$ cat config.mk
export PLATFORM = asap7
export DESIGN_NAME = asic_iosequencer
export DESIGN_NICKNAME = d
export VERILOG_FILES = /design/src/rtl/asic_iosequencer.sv
export SDC_FILE = /design/constraint.sdc
export NUM_CORES = 1
export LEC_CHECK = 0
export BUFFER_PORTS_ARGS = -buffer_cell BUFx2_ASAP7_75t_R
export CAP_MARGIN = 20
export CORE_MARGIN = 0.5
export CORE_UTILIZATION = 25
export CORNER = BC
export DETAILED_ROUTE_END_ITERATION = 6
export HOLD_SLACK_MARGIN = 5.0
export PLACE_DENSITY_LB_ADDON = 0.2
export SLEW_MARGIN = 5
export SYNTH_ARGS = -nofsm -noshare
export SYNTH_HDL_FRONTEND = slang
export SYNTH_SLANG_ARGS = --single-unit
$ cat constraint.sdc
# times in ps, capacitances in fF
create_clock -name clk -period 295 [get_ports clk]
set_input_delay 14.75 -clock clk [delete_from_list [all_inputs] [get_ports clk]]
set_output_delay 14.75 -clock clk [all_outputs]
set_load 5 [all_outputs]
$ cat src/rtl/asic_iosequencer.sv
// ----------------------------------------------------------------------------
// asic_iosequencer
//
// Power-up and hold sequencer for the sky130 GPIO ring. One tech_cfg bus is
// broadcast to every asic_iobuf. Once supplies are good, the sequencer steps
// the high-voltage enables in a fixed order. It then releases the pad hold
// (HLD_H_N) and applies the drive mode. A level hold_req/hold_ack handshake
// lets the SoC freeze the pads. Losing pwr_good forces all pads to the safe,
// all-zero configuration.
//
// Handshake: hold_req is a level. hold_ack rises in the same registered
// update in which HLD_H_N drops and ready falls. hold_ack stays high as long
// as the pads are held. hold_ack falls on the first edge after hold_req is
// released. ready returns one full stage later, unless hold_req comes back
// first.
//
// Optional build macro: ASIC_IOSEQ_STEPCFG_EN
//   When defined, this adds the input step_cfg[CNT_W-1:0]. Its value, sampled
//   on entry to PWR_WAIT (0 treated as 1), is the stage length. Without the
//   macro the stage length is STEP_CYCLES.
//
// Ports
//   clk, rst    sequencer clock, async active-high reset
//   pwr_good    supply-good, already synchronous to clk
//   cfg_static  tech_cfg[12:6], captured only while OFF
//   cfg_vdda    tech_cfg[4:3], captured on entry to EN_IO
//   cfg_dm      tech_cfg[15:13] drive mode, live in ACTIVE
//   hold_req    level request to freeze pads
//   tech_cfg    pad control bus (registered)
//   hold_ack    pads currently held (registered)
//   ready       pads fully enabled and not held (registered)
//   state_o     current state encoding, for debug
// ----------------------------------------------------------------------------
module asic_iosequencer #(
  parameter int TECH_CFG_WIDTH = 16,
  parameter int STEP_CYCLES    = 16,
  parameter int CNT_W          = 16
) (
  input  logic                      clk,
  input  logic                      rst,
  input  logic                      pwr_good,
  input  logic [6:0]                cfg_static,
  input  logic [1:0]                cfg_vdda,
  input  logic [2:0]                cfg_dm,
  input  logic                      hold_req,
`ifdef ASIC_IOSEQ_STEPCFG_EN
  input  logic [CNT_W-1:0]          step_cfg,
`endif
  output logic [TECH_CFG_WIDTH-1:0] tech_cfg,
  output logic                      hold_ack,
  output logic                      ready,
  output logic [2:0]                state_o
);

  generate
    if (TECH_CFG_WIDTH != 16) begin : g_bad_width
      $error("asic_iosequencer: TECH_CFG_WIDTH must be 16");
    end
    if (STEP_CYCLES < 1 || STEP_CYCLES > 65535) begin : g_bad_step
      $error("asic_iosequencer: STEP_CYCLES must be within 1..65535");
    end
    if (CNT_W < 1 || (CNT_W < 31 && (2 ** CNT_W) <= STEP_CYCLES)) begin : g_bad_cnt
      $error("asic_iosequencer: CNT_W too narrow for STEP_CYCLES");
    end
  endgenerate

  typedef enum logic [2:0] {
    S_OFF      = 3'd0,
    S_PWR_WAIT = 3'd1,
    S_EN_H     = 3'd2,
    S_EN_IO    = 3'd3,
    S_ACTIVE   = 3'd4,
    S_HOLD     = 3'd5,
    S_UNHOLD   = 3'd6
  } state_t;

  state_t                      state_q, state_d;
  logic [CNT_W-1:0]            cnt_q, cnt_d;
  logic [CNT_W-1:0]            step_last;
  logic                        cnt_done;
  logic [6:0]                  shadow_q, shadow_d;
  logic [1:0]                  vdda_q, vdda_d;
  logic [2:0]                  dm_q, dm_d;
  logic [TECH_CFG_WIDTH-1:0]   cfg_q, cfg_d;
  logic                        hold_ack_q, hold_ack_d;
  logic                        ready_q, ready_d;

  // Last counter value of a timed stage: stage length minus one.
`ifdef ASIC_IOSEQ_STEPCFG_EN
  logic [CNT_W-1:0] step_len_q;

  always_ff @(posedge clk or posedge rst) begin
    if (rst) begin
      step_len_q <= CNT_W'(STEP_CYCLES);
    end else if (state_q == S_OFF && pwr_good) begin
      step_len_q <= (step_cfg == '0) ? CNT_W'(1) : step_cfg;
    end
  end

  assign step_last = step_len_q - CNT_W'(1);
`else
  assign step_last = CNT_W'(STEP_CYCLES - 1);
`endif

  assign cnt_done = (cnt_q == step_last);

  // Next state and step counter. Supply loss beats everything else.
  always_comb begin
    state_d = state_q;
    cnt_d   = '0;
    if (state_q != S_OFF && !pwr_good) begin
      state_d = S_OFF;
    end else begin
      case (state_q)
        S_OFF:      if (pwr_good) state_d = S_PWR_WAIT;
        S_PWR_WAIT: if (cnt_done) state_d = S_EN_H;   else cnt_d = cnt_q + CNT_W'(1);
        S_EN_H:     if (cnt_done) state_d = S_EN_IO;  else cnt_d = cnt_q + CNT_W'(1);
        S_EN_IO:    if (cnt_done) state_d = S_ACTIVE; else cnt_d = cnt_q + CNT_W'(1);
        S_ACTIVE:   if (hold_req) state_d = S_HOLD;
        S_HOLD:     if (!hold_req) state_d = S_UNHOLD;
        S_UNHOLD: begin
          // A fresh request during the release window re-holds at once
          // and discards the partial count.
          if (hold_req)      state_d = S_HOLD;
          else if (cnt_done) state_d = S_ACTIVE;
          else               cnt_d   = cnt_q + CNT_W'(1);
        end
        default:    state_d = S_OFF;
      endcase
    end
  end

  // The registered outputs are derived from the state being entered, so
  // they change on the same edge as the state.
  always_comb begin
    shadow_d   = (state_q == S_OFF) ? cfg_static : shadow_q;
    vdda_d     = (state_d == S_EN_IO && state_q != S_EN_IO) ? cfg_vdda : vdda_q;
    // DM tracks cfg_dm only while ACTIVE. It keeps its last value through
    // HOLD and UNHOLD.
    dm_d       = (state_d == S_ACTIVE) ? cfg_dm : dm_q;
    hold_ack_d = (state_d == S_HOLD);
    ready_d    = (state_d == S_ACTIVE);

    cfg_d = '0;
    case (state_d)
      S_EN_H: begin
        cfg_d[2:1] = 2'b11;
      end
      S_EN_IO, S_ACTIVE, S_HOLD, S_UNHOLD: begin
        cfg_d[2:1]  = 2'b11;
        cfg_d[5]    = 1'b1;
        cfg_d[4:3]  = vdda_d;
        cfg_d[12:6] = shadow_q;
      end
      default: ;
    endcase
    if (state_d == S_ACTIVE) begin
      cfg_d[0] = 1'b1;
    end
    if (state_d == S_ACTIVE || state_d == S_HOLD || state_d == S_UNHOLD) begin
      cfg_d[15:13] = dm_d;
    end
  end

  always_ff @(posedge clk or posedge rst) begin
    if (rst) begin
      state_q    <= S_OFF;
      cnt_q      <= '0;
      shadow_q   <= '0;
      vdda_q     <= '0;
      dm_q       <= '0;
      cfg_q      <= '0;
      hold_ack_q <= 1'b0;
      ready_q    <= 1'b0;
    end else begin
      state_q    <= state_d;
      cnt_q      <= cnt_d;
      shadow_q   <= shadow_d;
      vdda_q     <= vdda_d;
      dm_q       <= dm_d;
      cfg_q      <= cfg_d;
      hold_ack_q <= hold_ack_d;
      ready_q    <= ready_d;
    end
  end

  assign tech_cfg = cfg_q;
  assign hold_ack = hold_ack_q;
  assign ready    = ready_q;
  assign state_o  = state_q;

endmodule
==> After elaboration in Yosys (flattened, before gate mapping) <==
Index checks and enable logic that the tools add are counted.
{ "word_totals": {"reg_bits": 49, "latchBits": 0, "ramBits": 0, "romBits": 0, "input_bits": 16, "out_inout_bits": 21, "wordCells": 51, "mem_count": 0} }
{ "classes": {"n_addsub": 1, "mul": 0, "div_mod_pow": 0, "n_lt_le_gt_ge": 0, "n_eq_ne": 13, "n_shift": 0, "muxes": 19, "n_bitwise": 0, "n_reduce_logical": 10} }
{ "op_table": {"columns": ["operator", "count"], "rows": [
  ["2-to-1 mux 16 bit", 3],
  ["case mux 16 bit (2 select lines)", 1],
  ["2-to-1 mux 3 bit", 10],
  ["case mux 3 bit (7 select lines)", 1],
  ["equality test 3 bit, second input constant", 6],
  ["adder 16 x 1 -> 16 bit, second input constant", 1],
  ["equality test 16 x 4 -> 1 bit, second input constant", 1],
  ["equality test 3 x 2 -> 1 bit, second input constant", 4],
  ["2-to-1 mux 10 bit", 1],
  ["OR reduction 5 bit", 1],
  ["2-to-1 mux 2 bit", 2],
  ["OR reduction 4 bit", 1],
  ["equality test 3 x 1 -> 1 bit, second input constant", 1],
  ["zero test 3 bit", 1],
  ["inequality test 3 x 2 -> 1 bit, second input constant", 1],
  ["nonzero test 3 bit", 1],
  ["OR reduction 3 bit", 1],
  ["logical AND 1 bit", 2],
  ["logical OR 1 bit", 2],
  ["zero test 1 bit", 1],
  ["2-to-1 mux 1 bit", 1]
]} }

==> Longest topological paths before layout <==
Gate-level depths: netlist (run 1).
{ "logic_depth": {"depth_word": 9, "ltp_mapped": 7, "mapped_depth_nobuf": 6} }

==> Least setup slack after synthesis (run 1) <==
OpenSTA, ideal clock, no wires.
{ "synth_path": {"path_kind": "register -> register", "start": "reg cnt_q[0]", "end": "reg cnt_q[15]", "setup_ps": 14.6, "arrival_time_ps": 198.9, "required_ps": 280.4, "setup_slack_ps": 81.5, "path_stages_with_launch": 6, "n_path_buf": 0, "period_less_slack_ps": 213.5, "cell_sequence": "DFFASRHQNx1 -> OR3x1 -> OR3x1 -> OR5x1 -> XOR2x2 -> AND2x2"} }
{ "synth_via": {"elab_chain_cells": 5} }
{ "synth_rtl": {"columns": ["item", "line_no", "rtl"], "rows": [
  ["start, declared", "78", "logic [CNT_W-1:0] cnt_q, cnt_d;"],
  ["start signal, assigned", "177", "cnt_q <= cnt_d;"],
  ["adder 16 x 1 -> 16 bit / equality test 16 x 4 -> 1 bit (equally long branches)", null, null],
  ["2-to-1 mux 16 bit (*)", null, null],
  ["2-to-1 mux 16 bit", "124", "if (hold_req) state_d = S_HOLD;"],
  ["case mux 16 bit (2 select lines) (*)", "114", "case (state_q)"],
  ["2-to-1 mux 16 bit (*)", "111", "if (state_q != S_OFF && !pwr_good) begin"],
  ["via cnt_d[15]", "78", null]
]} }
The timed path passes the listed nets; every way through them passes the cells marked *.
A chain may end at the register's enable or synchronous reset.

==> Worst setup path in the final report (run 1) <==
Same ends and word-level chain as after synthesis.

==> results of run 1 <==
==> flip-flops by register name, indices dropped and copies added (netlist names) <==
register / flops
cnt_q: 16
tech_cfg: 15
shadow_q: 7
dm_q: 3
state_o: 3
vdda_q: 2
hold_ack: 1
==> kinds of logic (layout without fill, tap and decap cells) <==
logic type | after synthesis | in the layout
flip-flops | 47 | 47
AO/OA/AOI/OAI | 35 | 35
buffers and inverters | 40 | 102
other | 1 | 47
XOR/XNOR | 5 | 5
AND/OR/NAND/NOR | 74 | 74
==> power by group through the flow <==
stage	registers (mW)	clock network, mW	logic (mW)
after global routing	0.153	0.139	0.0399
after global placement	0.158	0	0.0300
after floorplan	0.157	0	0.0239
after CTS	0.153	0.133	0.0377
final	0.153	0.128	0.0374
after detailed placement	0.158	0	0.0299
==> cells in the mapped netlist <==
library cell	instances
AND2x2	7
AND3x1	11
AND4x1	7
AND4x2	1
AND5x2	2
AO21x1	5
AO21x2	6
AOI221x1	1
BUFx2	8
BUFx3	1
BUFx6f	1
DFFASRHQNx1	47
INVx1	28
INVx2	1
INVx3	1
NAND2x1	16
NAND3x1	1
NOR2x1	11
NOR3x1	2
OA211x2	4
OA21x2	13
OAI21x1	6
OR2x2	6
OR3x1	7
OR4x1	2
OR5x1	1
TIEHIx1	1
XNOR2x2	1
XOR2x2	4
==> per-stage QoR <==
step	util	total power [mW]	setup slack (ps)	hold WS (ps)	cell area (um2)
after floorplan	-	0.181	81.5	17.0	33.9
after global placement	0.307	0.188	75.9	31.2	38.2
after detailed placement	0.307	0.188	73.4	31.3	38.2
after CTS	0.329	0.324	71.0	5.92	40.9
after global routing	0.329	0.332	65.4	5.24	40.9
final	0.329	0.318	71.1	6.75	40.9
==> layer usage <==
layer,global-route usage,vias up,wire (um)
M6,0,0,0
M1,-,822,-
M3,0.0845,85,243
M5,0.0155,0,15
M7,0,-,0
M2,0.0970,1126,214
M4,0.0154,24,32
==> worst max-delay path: stages, from the launching register on <==
cell	delay (ps)
DFFASRHQNx1	58
OR3x1	38
OR3x1	35
OR5x1	39
XOR2x2	26
AND2x2	14
==> path summary, 6_finish.rpt <==
check / start / to / slack, ps / cells after the start
min in group asynchronous: rst / shadow_q[0] / 11 / 4
max: cnt_q[0] / cnt_q[15] / 71 / 5
min: cfg_static[1] / shadow_q[1] / 7 / 4
min reg2reg: shadow_q[2] / tech_cfg[8] / 38 / 1
max in group asynchronous: rst / cnt_q[8] / 252 / 4
max reg2reg: cnt_q[0] / cnt_q[15] / 71 / 5
==> layout make-up <==
type,count,area (um2),share of cell area
flip-flops and latches,47,17.8,0.436
multi-input cells,114,11.8,0.290
repair buffers,64,4.68,0.115
well taps,82,2.39,0.0585
tie cells,47,2.06,0.0503
inverters,30,1.36,0.0332
clock buffers,6,0.583,0.0143
clock inverters,2,0.146,0.00357
==> timing repair <==
| item | CTS | global route |
|---|---|---|
| hold endpoints to repair | 31 | 0 |
| hold buffers | 27 | 0 |
| gates resized for setup | 0 | 0 |
==> metrics.md, run 1 <==
| Metric | Value |
|---|---|
| Power Density | 7790 nW/um2 |
| Routed via count | 2057 |
| Worst Tran Pin Value | 116 ps |
| Sw frac | 0.327 |
| Number of setup buffers added after CTS | 0 |
| Largest net degree at the start of global routing | 48 |
| Core area | 124 um2 |
| Largest cells by area after synthesis | DFFASRHQNx1, NAND2x1, OA21x2 |
| DRT antenna net count | 0 |
| Area Overhead vs Synth | 28.2% |
| CTS Buf Count | 5 |
| Io pins | 37 |
| Yosys reg bits | 47 |
| Port-buffer cells | 36 |
| Clock root buffer master | BUFx4 |
| Clock power frac | 0.401 |
| Path type of the worst setup path | reg2reg |
| Core Rows | 41 |
| Fill count | 620 |
| Pint | 214 uW |
| Longest Clk Path Bufs | 2 |
| First-pass GRT wire length | 840 um |
| Main combinational cell family by area after synthesis | simple AND/OR/NAND/NOR gates |
| Final WL | 506 um |
| Syn avg cell area | 0.158 um2 |
| Relative slew slack | 0.638 |
| Crit path DAT | 255 ps |
| DRC violation total after the first TritonRoute iteration | 35 |
| Status | completed |
| Seq pwr share | 0.482 |
| Fin. Hold Viols | 0 |
| TritonCTS Sinks | 47 |
| Layout Nets | 325 |
| Yosys warns | 1 |
| Synth cell types | 29 |
| RSZ-0062 raised after global routing | no |
| Commonest cells after routing, fill and taps aside | BUFx2, DFFASRHQNx1, TIEHIx1 |
| Max-capacitance violation count | 0 |
| Sw power | 104 uW |
| Adder-cell share of the synthesized area | 0 |
| CTS tree | done |
| H-tree Lvls | 2 |
| Routability cong. | 0.513 |
| Die area | 151 um2 |
| GRT Total Usage | 0.0431 |
| Simple-gate portion of the synthesized area | 0.229 |
| Fin crit share | 0.759 |
| Final std cells w/o fill | 392 |
| Slew Viols, Final | 0 |
| Clk_skew | 3.46 ps |
| Final setup viols | 0 |
| Drt wl/cell | 1.29 um |
| Leading area contributor after synthesis | DFFASRHQNx1 |
| Synth Cell Area | 31.9 um2 |
| Hold/Removal Path Class | in2reg |
| Chip height | 12.3 um |
| Setup tns final | 0 ps |
| Vias in the first global route | 1887 |
| Worst Path Max Fanout | 6 |
| Fmax | 4.47 GHz |
| Crit. End Element | flop |
| ANT cells | 0 |
| Number of vias per cell | 5.25 |
| Initial Utilization | 0.256 |
| Xor and xnor area share after synthesis | 0.0252 |
| # placed instances | 357 |
| Clock transition at path regs | 21 ps |
| Maximum VDD drop | 0.00355 V |
| Fraction of layout cells with a size suffix above 1 | 0.381 |
| DRC viols | 0 |
| Grt ovf | 0 |
| Commonest non-fill, non-tap cell in the layout | BUFx2 |
| Die Wd | 12.3 um |
| Post-layout min period | 224 ps |
| Sequential area share after synthesis | 0.559 |
| Crit path required time | 326 ps |
| Drt first pass iters | 3 |
| Lkg Pwr | 18.2 nW |
| Top-area cell type share of the netlist area | 0.559 |
| Cells after synthesis | 202 |
| Power share of the combinational group | 0.117 |
| Skew-Pair Late Insertion Delay | 44 ps |
| Critical Path Source Type | flop |
| Post-synthesis compound-gate area fraction | 0.118 |
| Placed wire-length estimate | 348 um |
Power figures use the tool's default switching activity.
==> run 2, diff against run 1 <==
==> constraint.sdc (replaced) <==
# times in ps, capacitances in fF
create_clock -name clk -period 230 [get_ports clk]
set_input_delay 11.5 -clock clk [delete_from_list [all_inputs] [get_ports clk]]
set_output_delay 11.5 -clock clk [all_outputs]
set_load 5 [all_outputs]
==> metrics.md, run 2 (synthesis gave the netlist of run 1 again) <==
| Metric | Value |
|---|---|
| Status | completed (unchanged) |
| Critical Path Source Type | flop (unchanged) |
| Number of vias per cell | 5.19 (was 5.25) |
| Power share of the combinational group | 0.130 (was 0.117) |
| Routed via count | 2129 (was 2057) |
| Worst Tran Pin Value | 64.5 ps (was 116 ps) |
| Crit path required time | 260 ps (was 326 ps) |
| DP Area | 38.8 um2 (was 38.2 um2) |
| Final WS setup | 19.6 ps (was 71.1 ps) |
| Post-route core utilization | 0.340 (was 0.329) |
| # placed instances | 364 (was 357) |
| M2 Wirelength | 217 um (was 214 um) |
| Drt wl/cell | 1.31 um (was 1.29 um) |
| Setup tns final | 0 ps (unchanged) |
| Area Overhead vs Synth | 32.7% (was 28.2%) |
| Routability cong. | 0.516 (was 0.513) |
| M3 WL | 273 um (was 243 um) |
| Port-buffer cells | 36 (unchanged) |
| Reg area | 17.8 um2 (unchanged) |
| Clock power frac | 0.395 (was 0.401) |
| Fmax | 4.75 GHz (was 4.47 GHz) |
| Top reg by flops | cnt_q (unchanged) |
| Power Total | 414 uW (was 318 uW) |
| First-pass GRT wire length | 915 um (was 840 um) |
| Slew Viols, Final | 0 (unchanged) |
| Hold/Removal Path Class | in2reg (unchanged) |
| GRT Total Usage | 0.0470 (was 0.0431) |
| Pre-CTS WS | 23.3 ps (was 73.4 ps) |
| Fin. Hold Viols | 0 (unchanged) |
| Hold Slack | 9.12 ps (was 6.75 ps) |
| Placed wire-length estimate | 382 um (was 348 um) |
| Layout Nets | 343 (was 325) |
| Seq pwr share | 0.475 (was 0.482) |
| Lkg Pwr | 19.9 nW (was 18.2 nW) |
| Post-layout min period | 210 ps (was 224 ps) |
| Clk_skew | 2.57 ps (was 3.46 ps) |
| DRT antenna net count | 0 (unchanged) |
| ANT cells | 0 (unchanged) |
| Chip height | 12.3 um (unchanged) |
| Crit. End Element | flop (unchanged) |
| Commonest cells after routing, fill and taps aside | BUFx2, DFFASRHQNx1, TIEHIx1 (unchanged) |
| Io pins | 37 (unchanged) |
| Max-capacitance violation count | 0 (unchanged) |
| Die Wd | 12.3 um (unchanged) |
| Crit path DAT | 240 ps (was 255 ps) |
| Die area | 151 um2 (unchanged) |
| CTS Buf Count | 5 (unchanged) |
| Final WL | 536 um (was 506 um) |
| Initial Utilization | 0.256 (unchanged) |
| H-tree Lvls | 2 (unchanged) |
| Largest net degree at the start of global routing | 28 (was 48) |
| Final std cells w/o fill | 410 (was 392) |
| DRC violation total after the first TritonRoute iteration | 63 (was 35) |
| Core area | 124 um2 (unchanged) |
| Fraction of layout cells with a size suffix above 1 | 0.415 (was 0.381) |
| Clock transition at path regs | 20 ps (was 21 ps) |
| Fin crit share | 0.915 (was 0.759) |
| Largest register FFs | 16 (unchanged) |
| CTS tree | done (unchanged) |
| Relative slew slack | 0.798 (was 0.638) |
| Fill count | 629 (was 620) |
| Drt first pass iters | 2 (was 3) |
| Clock root buffer master | BUFx4 (unchanged) |
| Post-cts resize count | 0 (unchanged) |
| Finished Cell Area | 42.3 um2 (was 40.9 um2) |
| Longest Clk Path Bufs | 2 (unchanged) |
| Sw frac | 0.326 (was 0.327) |
| Area occupied by multi-input gates | 11.8 um2 (unchanged) |
| Skew-Pair Late Insertion Delay | 43 ps (was 44 ps) |
| Grt ovf | 0 (unchanged) |
| Commonest non-fill, non-tap cell in the layout | BUFx2 (unchanged) |
| RSZ-0062 raised after global routing | no (unchanged) |
| Vias in the first global route | 2053 (was 1887) |
| DRC viols | 0 (unchanged) |
| Pint | 279 uW (was 214 uW) |
| Worst Path Max Fanout | 16 (was 6) |
| Power Density | 9790 nW/um2 (was 7790 nW/um2) |
| TritonCTS Sinks | 47 (unchanged) |
| Maximum VDD drop | 0.00526 V (was 0.00355 V) |
| Core Rows | 41 (unchanged) |
| Sw power | 135 uW (was 104 uW) |
| Final setup viols | 0 (unchanged) |
| Path type of the worst setup path | reg2reg (unchanged) |
| Detail Route M4 WL | 30 um (was 32 um) |
-- run 2: cell count changes in the layout (fill, tap and decap cells not counted), sizes merged --
cell,previous run,this run
BUF,70,88
-- run 2: cell type report --
type,count,share of cell area
inverter,30,0.0321
timing repair buffer,82,0.144
multi-input combinational,114,0.280
clock inverter,2,0.00345
sequential,47,0.421
tie,47,0.0486
clock buffer,6,0.0138
tap,82,0.0566
-- run 2: metal layers --
metal | track usage | part of all wire
M6 | 0 | 0
M2 | 0.105 | 0.40
M4 | 0.0152 | 0.056
M5 | 0.0136 | 0.026
M3 | 0.0964 | 0.51
M7 | 0 | 0
-- run 2: what timing repair did --
item	in CTS	in global routing
endpoints found under the hold margin	67	0
setup buffers	0	0
hold buffers	38	0
-- run 2: power groups by stage --
stage          clock (mW)  combinational [mW]  sequential [mW]
6_report            0.164              0.0537            0.197
5_1_grt             0.176              0.0578            0.197
4_1_cts             0.170              0.0541            0.197
3_5_place_dp            0              0.0389            0.203
3_3_place_gp            0              0.0389            0.203
2_1_floorplan           0              0.0306            0.202
-- run 2: path summary, 6_finish.rpt --
| check | cells after the start | slack [ps] | to | startpoint |
|---|---|---|---|---|
| min reg2reg | 1 | 38 | tech_cfg[10] | shadow_q[4] |
| max in group asynchronous | 5 | 196 | state_o[1] | rst |
| max | 5 | 20 | cnt_q[8] | cnt_q[0] |
| min | 4 | 9 | hold_ack | hold_req |
| max reg2reg | 5 | 20 | cnt_q[8] | cnt_q[0] |
| min in group asynchronous | 5 | 12 | shadow_q[5] | rst |
-- run 2: worst max-delay path, cell delays in order, from the launching register on --
cell and delay (ps):
DFFASRHQNx1 58, NOR3x1 18, AND5x2 35, INVx2 13
AND4x2 46, AND3x1 24
==> run 3, diff against run 2 <==
--- a/config.mk
+++ b/config.mk
@@ -12,7 +12,6 @@
 export CORNER = BC
 export DETAILED_ROUTE_END_ITERATION = 6
 export HOLD_SLACK_MARGIN = 5.0
-export PLACE_DENSITY_LB_ADDON = 0.2
 export SLEW_MARGIN = 5
 export SYNTH_ARGS = -nofsm -noshare
 export SYNTH_HDL_FRONTEND = slang
==> metrics.md, run 3 (synthesis gave the netlist of run 1 again) <==
| Metric | Value |
|---|---|
| Number of setup buffers added after CTS | 0 (unchanged) |
| CP Buf/Inv Count | 0 (was 1) |
| Clock root buffer master | BUFx4 (unchanged) |
| Finished Cell Area | 42.4 um2 (was 42.3 um2) |
| Commonest cells after routing, fill and taps aside | BUFx2, DFFASRHQNx1, TIEHIx1 (unchanged) |
| Die area | 151 um2 (unchanged) |
| Largest register FFs | 16 (unchanged) |
| Setup tns final | 0 ps (unchanged) |
| Final WL | 504 um (was 536 um) |
| Worst reg2reg startpoint | cnt_q[4] (was cnt_q[0]) |
| Final setup viols | 0 (unchanged) |
| Status | completed (unchanged) |
| Crit path required time | 260 ps (about the same) |
| Vias in the first global route | 1985 (was 2053) |
| DRC viols | 0 (unchanged) |
| Detail Route M4 WL | 25 um (was 30 um) |
| Routability cong. | 0.549 (was 0.516) |
| Path type of the worst setup path | reg2reg (unchanged) |
| Layout Nets | 341 (was 343) |
| Worst Path Max Fanout | 5 (was 16) |
| Top Family by Delay on Critical Path | simple AND/OR/NAND/NOR gates (unchanged) |
| Lkg Pwr | 19.9 nW (about the same) |
| Placed wire-length estimate | 370 um (was 382 um) |
| Drt wl/cell | 1.24 um (was 1.31 um) |
| CTS Hold Bufs | 37 (was 38) |
| Fraction of layout cells with a size suffix above 1 | 0.411 (was 0.415) |
| Top reg by flops | cnt_q (unchanged) |
| Core Rows | 41 (unchanged) |
| Hold/Removal Path Class | in2async (was in2reg) |
| Slew Viols, Final | 0 (unchanged) |
| Crit. path cell count | 5 (unchanged) |
| Critical Path Source Type | flop (unchanged) |
| Grt ovf | 0 (unchanged) |
| M3 WL | 259 um (was 273 um) |
| Maximum VDD drop | 0.00418 V (was 0.00526 V) |
| Clock transition at path regs | 22 ps (was 20 ps) |
| Chip height | 12.3 um (unchanged) |
| Fin crit share | 0.932 (was 0.915) |
| DP Area | 38.8 um2 (about the same) |
| M2 Wirelength | 196 um (was 217 um) |
| Core area | 124 um2 (unchanged) |
| Largest net degree at the start of global routing | 30 (was 28) |
| Drt first pass iters | 2 (unchanged) |
| RSZ-0062 raised after global routing | no (unchanged) |
| GRT Total Usage | 0.0446 (was 0.0470) |
| Skew-Pair Late Insertion Delay | 44 ps (was 43 ps) |
| Fmax | 4.66 GHz (was 4.75 GHz) |
| Number of vias per cell | 5.15 (was 5.19) |
| CP startpoint | cnt_q[4] (was cnt_q[0]) |
| CP max-delay cell | DFFASRHQNx1 (unchanged) |
| Hold Slack | 4.52 ps (was 9.12 ps) |
| Clk_skew | 3.21 ps (was 2.57 ps) |
| Die Wd | 12.3 um (unchanged) |
| Area Overhead vs Synth | 33.2% (was 32.7%) |
| Longest Clk Path Bufs | 2 (unchanged) |
| CP peak stage delay | 54 ps (was 58 ps) |
| Crit path DAT | 244 ps (was 240 ps) |
| TritonCTS Sinks | 47 (unchanged) |
| Power Density | 9890 nW/um2 (was 9790 nW/um2) |
| Initial Utilization | 0.256 (unchanged) |
| Relative slew slack | 0.623 (was 0.798) |
| Worst Tran Pin Value | 121 ps (was 64.5 ps) |
| R2R cell count | 5 (unchanged) |
| Power Total | 420 uW (was 414 uW) |
| Post-cts resize count | 0 (unchanged) |
| H-tree Lvls | 2 (unchanged) |
| Crit. End Element | flop (unchanged) |
| Fin. Hold Viols | 0 (unchanged) |
| Routed via count | 2100 (was 2129) |
| Post-layout min period | 214 ps (was 210 ps) |
| CTS Buf Count | 5 (unchanged) |
| DRT antenna net count | 0 (unchanged) |
| Io pins | 37 (unchanged) |
| Port-buffer cells | 36 (unchanged) |
| Commonest non-fill, non-tap cell in the layout | BUFx2 (unchanged) |
| Max-capacitance violation count | 0 (unchanged) |
| ANT cells | 0 (unchanged) |
| CTS tree | done (unchanged) |
| DRC violation total after the first TritonRoute iteration | 61 (was 63) |
| Worst path cell trace | OR4x1 -> OR3x1 -> OR5x1 -> XOR2x2 -> AND2x2 (was NOR3x1 -> AND5x2 -> INVx2 -> AND4x2 -> AND3x1) |
| First-pass GRT wire length | 887 um (was 915 um) |
## run 3: cell count changes in the layout (fill, tap and decap cells not counted), sizes merged
cell	change
BUF	-3
CKINVDC	+1
## run 3: worst paths after layout
| check | to | slack [ps] |
|---|---|---|
| worst min register to register | tech_cfg[8] | 40 |
| max in group asynchronous | cnt_q[1] | 162 |
| worst min-delay path | tech_cfg[5] | 5 |
| worst max-delay path | cnt_q[15] | 16 |
| min in group clk | hold_ack | 8 |
| worst max register to register | cnt_q[15] | 16 |
## run 3: report_power, final
| group | switching [mW] | internal [mW] |
|---|---|---|
| clock network | 0.108 | 0.0619 |
| registers | 0.00564 | 0.191 |
| logic | 0.0280 | 0.0252 |
| total | 0.142 | 0.278 |
## run 3: per-layer routing
| layer | track usage | share of wire |
|---|---|---|
| M5 | 0.0189 | 0.046 |
| M2 | 0.0963 | 0.39 |
| M4 | 0.0107 | 0.050 |
| M6 | 0 | 0 |
| M7 | 0 | 0 |
| M3 | 0.0927 | 0.51 |
## run 3: cell type report
| cell class | count | area [um2] |
|---|---|---|
| Sequential cell | 47 | 17.8 |
| Multi-Input combinational cell | 114 | 11.8 |
| Clock buffer | 5 | 0.510 |
| Inverter | 30 | 1.36 |
| Tap cell | 82 | 2.39 |
| Tie cell | 47 | 2.06 |
| Timing Repair Buffer | 80 | 5.99 |
| Clock inverter | 3 | 0.481 |
| Fill cell | 614 | 81.9 |
## run 3: worst min-delay path: cells and delay by family
kind | cells | cell delay, ps
buf+inv | 3 | 67
## run 3: through the flow
step	util	setup WS, ps	cells
2_1_floorplan	-	16.5	248
3_5_place_dp	0.312	20.3	363
4_1_cts	0.341	15.7	408
3_3_place_gp	0.312	21.6	363
6_report	0.341	15.5	408
5_1_grt	0.341	10.2	408
